--- config.mk ---
export PLATFORM = ihp-sg13g2
export DESIGN_NAME = input_conditioner
export DESIGN_NICKNAME = d
export VERILOG_FILES = /design/src/rtl/input_conditioner.sv
export SDC_FILE = /design/constraint.sdc
export NUM_CORES = 1
export LEC_CHECK = 0
export BUFFER_PORTS_ARGS = -buffer_cell sg13g2_buf_4
export CORE_MARGIN = 22
export CORE_UTILIZATION = 30
export CTS_CLUSTER_DIAMETER = 40
export DETAILED_ROUTE_END_ITERATION = 10
export HOLD_SLACK_MARGIN = 0.02
export PLACE_DENSITY = 0.48
export SETUP_SLACK_MARGIN = 0.15
export SKIP_CTS_REPAIR_TIMING = 1
export SLEW_MARGIN = 10
export SYNTH_ARGS = -nofsm -noshare
export SYNTH_HDL_FRONTEND = slang
export SYNTH_SLANG_ARGS = --single-unit
export TNS_END_PERCENT = 1
--- constraint.sdc ---
create_clock -name clock_i -period 3.8 [get_ports clock_i]
set_clock_uncertainty 0.15 [all_clocks]
set_input_delay 0.76 -clock clock_i [delete_from_list [all_inputs] [get_ports clock_i]]
set_output_delay 0.76 -clock clock_i [all_outputs]
set_load 0.005 [all_outputs]
--- src/rtl/input_conditioner.sv ---
// input_conditioner: per-channel synchronizer chain plus debounce filter,
// producing a registered clean level and one-cycle rise/fall pulses.
module input_conditioner #(
   parameter int WIDTH           = 4,
   parameter int STAGES          = 2,
   parameter int DEBOUNCE_CYCLES = 16
) (
   input  logic             clock_i,
   input  logic             reset_i,
   input  logic [WIDTH-1:0] value_i,
   output logic [WIDTH-1:0] value_o,
   output logic [WIDTH-1:0] rise_o,
   output logic [WIDTH-1:0] fall_o
);
   localparam int CW = $clog2(DEBOUNCE_CYCLES + 1);
   localparam logic [CW-1:0] LAST = CW'(DEBOUNCE_CYCLES - 1);
   genvar c;
   for (c = 0; c < WIDTH; c++) begin : g_ch
      logic [STAGES-1:0] sync;
      logic [CW-1:0]     cnt;
      logic              val, rise, fall, s;
      assign s = sync[STAGES-1];
      always_ff @(posedge clock_i or posedge reset_i)
         if (reset_i) begin
            sync <= '0;
            cnt  <= '0;
            val  <= 1'b0;
            rise <= 1'b0;
            fall <= 1'b0;
         end else begin
            sync <= {sync[STAGES-2:0], value_i[c]};
            rise <= 1'b0;
            fall <= 1'b0;
            if (s == val) cnt <= '0;
            else if (cnt == LAST) begin
               // new level has persisted long enough: accept it and pulse
               val  <= s;
               cnt  <= '0;
               rise <= s;
               fall <= ~s;
            end else cnt <= cnt + 1'b1;
         end
      assign value_o[c] = val;
      assign rise_o[c]  = rise;
      assign fall_o[c]  = fall;
   end
endmodule

Yosys cells after proc, flatten, opt, wreduce, memory -nomap -nowiden

Cells that the tools add are included.

Register bits after elaboration: 40
Bits of input ports: 6
Output and inout port bits: 12
Word-level logic and storage cells: 68

$add $sub $neg: 4
Equality and inequality tests: 8
Mux-type cells: 24
Bitwise logic cells: 8
Reductions and logical operators: 4

Operators with widths:

| operator                                                         | number |
|---|---|
| 5-bit 2-to-1 mux                                                 | 8 |
| 5-bit by 1-bit adder with 5-bit output (second input constant)   | 4 |
| 5-bit by 4-bit == test with 1-bit output (second input constant) | 4 |
| 1-bit 2-to-1 mux                                                 | 16 |
| 1-bit inverter                                                   | 8 |
| 2-bit AND reduction                                              | 4 |
| 1-bit == test                                                    | 4 |

Logic depth before layout (Yosys ltp)

Word-level depth: 3
Depth in mapped cells: 3
Mapped depth without buffers: 3

Worst setup path after synthesis

OpenSTA, ideal clock, no wires.

Kind: register to output
Start point: reg g_ch[0].val
End point: out value_o[0]
Data arrival time: 266 ps
Required time: 2890 ps
Path slack: 2624 ps
Cell stages (with the launch flop): 2
Buffers on the path: 1
Cell sequence: dfrbpq_1 > buf_1

RTL lines:

| element                | RTL line | RTL |
|---|---|---|
| start, declared        | 21       | `logic val, rise, fall, s;` |
| start signal, assigned | 37       | `val <= s;` |
| end, declared          | 11       | `output logic [WIDTH-1:0] value_o,` |

No word-level cell between the ends.

==> out/results.tsv <==
metric	value	unit
pin count of the biggest net entering global routing	9	
Worst EP arrival	1510	ps
HPWL after DPL	2.57	mm
CP max FO	8	
CTS tree	built	
1st-iter DRT viols	33	
Worst Hold Depth	0	
Synth area leader	dfrbpq_1	
n_diodes	0	
CTS buffer count	9	
Final Wtd Congestion	0.472	
Post-Syn Instances	125	
logic gate share of total power	2.6	%
ys flop type	dfrbpq_1	
clk slew on worst S/H paths	40	ps
RSZ-0062 raised after global routing	false	
hold path start	g_ch[2].sync[0]$_DFF_PP0_	
tap cells	0	
Post-synth top cells	dfrbpq_1, nor2_1, buf_1	
Core Footprint	0.00912	mm2
Setup Viol. Count Final	0	
Die Y	141	um
total net switching power	0.105	mW
CP Launch Type	input pin	
Seq cells post-synth	40	
Root Buffer	buf_4	
initial core utilization	30.9	%
sequential area share after synthesis	69.6	%
final cycle utilization of the critical path	42.6	%
post-detailed-route wirelength per cell	23.5	um
RR Startpoint	g_ch[0].cnt[0]$_DFF_PP0_	
Finished Layout Cells	145	
TNS Setup	0	ps
Synth Warn #	1	
Syn Area/Cell	22.5	um2
area of the die	0.0198	mm2
Power Density	249	mW/mm2
Max-Cap Viols	0	
Worst R2R End	g_ch[0].val$_DFFE_PP0P_	
Total GRT Usage	2.84	%
r2r worst-path depth	3	
worst-skew pair later-pin latency	220	ps
post-synth top area share	69.6	%
sequential share of power	75.3	%
Site Rows	25	
number of global-route vias before repair	923	
most common cell in the synthesized netlist	dfrbpq_1	
grt total ovfl	0	
vias	830	
Die Span X	141	um
Critical Path Sink Type	asynchronous set/reset pin	
Ports	18	
clk sinks	40	
Avg Vias per Cell	5.72	
Clk network pwr share	22.0	%
switching share of power	13.4	%
Hold Violations, Final	0	
FMAX	617	MHz
WL final	3.41	mm
Reg2Reg Setup Slack	2800	ps
Metal2 wire length	1.99	mm
Post-Syn Area	0.00281	mm2
post-synth cell types	15	
static leakage	392	nW
H-tree depth	3	
DP Cell Count	136	
max-fanout violation count	0	
fin. max-slew vios	0	
number of fill cells	562	
antenna violations before repair	0	
share of cells above drive strength 1	20.7	%
Worst Hold Path EP	g_ch[2].sync[1]$_DFF_PP0_	
highest ir drop seen on vdd	1190	uV
outcome	finished, final reports clean	
Tmin final	1620	ps
clock buffer depth	2	
CP required	3690	ps
Metal4 WL	0	um
post-layout net count	153	
Slew Limit Headroom	90.8	%
Pre-Repair DR Iteration Count	3	
Top Metal Used	Metal3	
Post-route DRC	0	
DR WL Metal3	1.42	mm
syn_nets	131	
Port Buffers	17	
DRT antenna net count	0	
first-pass GRT wire length	5.72	mm
P_int	0.678	mW
synth top area cells	dfrbpq_1, nor2_1, xnor2_1	
worst slew pin tran	231	ps
area delta synth->final	11.9	%
Hold Path Class	reg2reg	
crit path kind	in2async	
==> flip-flops by register name, summed over array words and instances, names as in the netlist <==
name       count
g_ch.cnt      20
g_ch.sync      8
g_ch.fall      4
g_ch.rise      4
g_ch.val       4
==> per-stage QoR <==
stage | util [%] | cell area, um2 | total power, mW | hold slack, ps | worst slack (ps)
3_3_place_gp | 33.1 | 3020 | 0.616 | 34.9 | 1960
5_1_grt | 34.5 | 3150 | 0.809 | 52.6 | 2110
3_5_place_dp | 33.1 | 3020 | 0.617 | 34.2 | 1940
6_report | 34.5 | 3150 | 0.783 | 44.6 | 2180
2_1_floorplan | - | 2810 | 0.608 | 33.6 | 1990
4_1_cts | 34.5 | 3150 | 0.791 | 42.2 | 2180
==> power by group through the flow <==
stage	clock network, mW	logic (mW)	registers [mW]
detailed placement	0	0.0209	0.596
global placement	0	0.0203	0.596
CTS	0.180	0.0212	0.590
global route	0.195	0.0236	0.590
floorplan	0	0.0138	0.595
finish	0.172	0.0206	0.590
==> critical path, cell delays in order <==
cell and delay (ps):
buf_4 60, inv_1 90, buf_1 190, buf_1 180
buf_1 230
==> worst max-delay path by stage <==
stage                                     end  cells after the start     from
finish              g_ch[1].sync[0]$_DFF_PP0_                      5  reset_i
global route        g_ch[1].sync[0]$_DFF_PP0_                      5  reset_i
CTS                 g_ch[1].sync[0]$_DFF_PP0_                      5  reset_i
detailed placement  g_ch[1].sync[0]$_DFF_PP0_                      5  reset_i
global placement     g_ch[1].cnt[1]$_DFF_PP0_                      5  reset_i
floorplan            g_ch[0].cnt[0]$_DFF_PP0_                      1  reset_i
==> cell families after synthesis <==
| group | after synthesis | share of synthesized area [%] |
|---|---|---|
| XOR/XNOR | 16 | 8.25 |
| flip-flops | 40 | 69.6 |
| AND/OR/NAND/NOR | 48 | 15.5 |
| multiplexers | 4 | 2.58 |
| buffers and inverters | 17 | 4.06 |
==> per-layer routing <==
metal / vias to the layer above / GRT usage [%]
Metal3: 0 / 4.01
Metal4: 0 / 0
Metal1: 471 / -
Metal5: - / 0
Metal2: 359 / 7.83
==> cell usage in the layout, fill, tap and decap left out <==
| cell type | instances |
|---|---|
| and2_1 | 4 |
| and3_1 | 4 |
| buf_1 | 6 |
| buf_4 | 26 |
| dfrbpq_1 | 40 |
| inv_1 | 5 |
| mux2_1 | 4 |
| nand2_1 | 4 |
| nand3_1 | 4 |
| nand4_1 | 4 |
| nor2_1 | 16 |
| nor2_2 | 4 |
| nor2b_1 | 4 |
| nor4_1 | 4 |
| xnor2_1 | 8 |
| xor2_1 | 8 |
==> area by class of cell <==
cell class                      instances  area, um2  share of cell area [%]
Timing Repair Buffer                   23        290                    9.22
Sequential cell                        40       1960                    62.2
Clock buffer                            9        131                    4.15
Inverter                                5       27.2                   0.865
Multi-Input combinational cell         68        740                    23.5
Note: power is estimated with default switching activity, not from simulation.
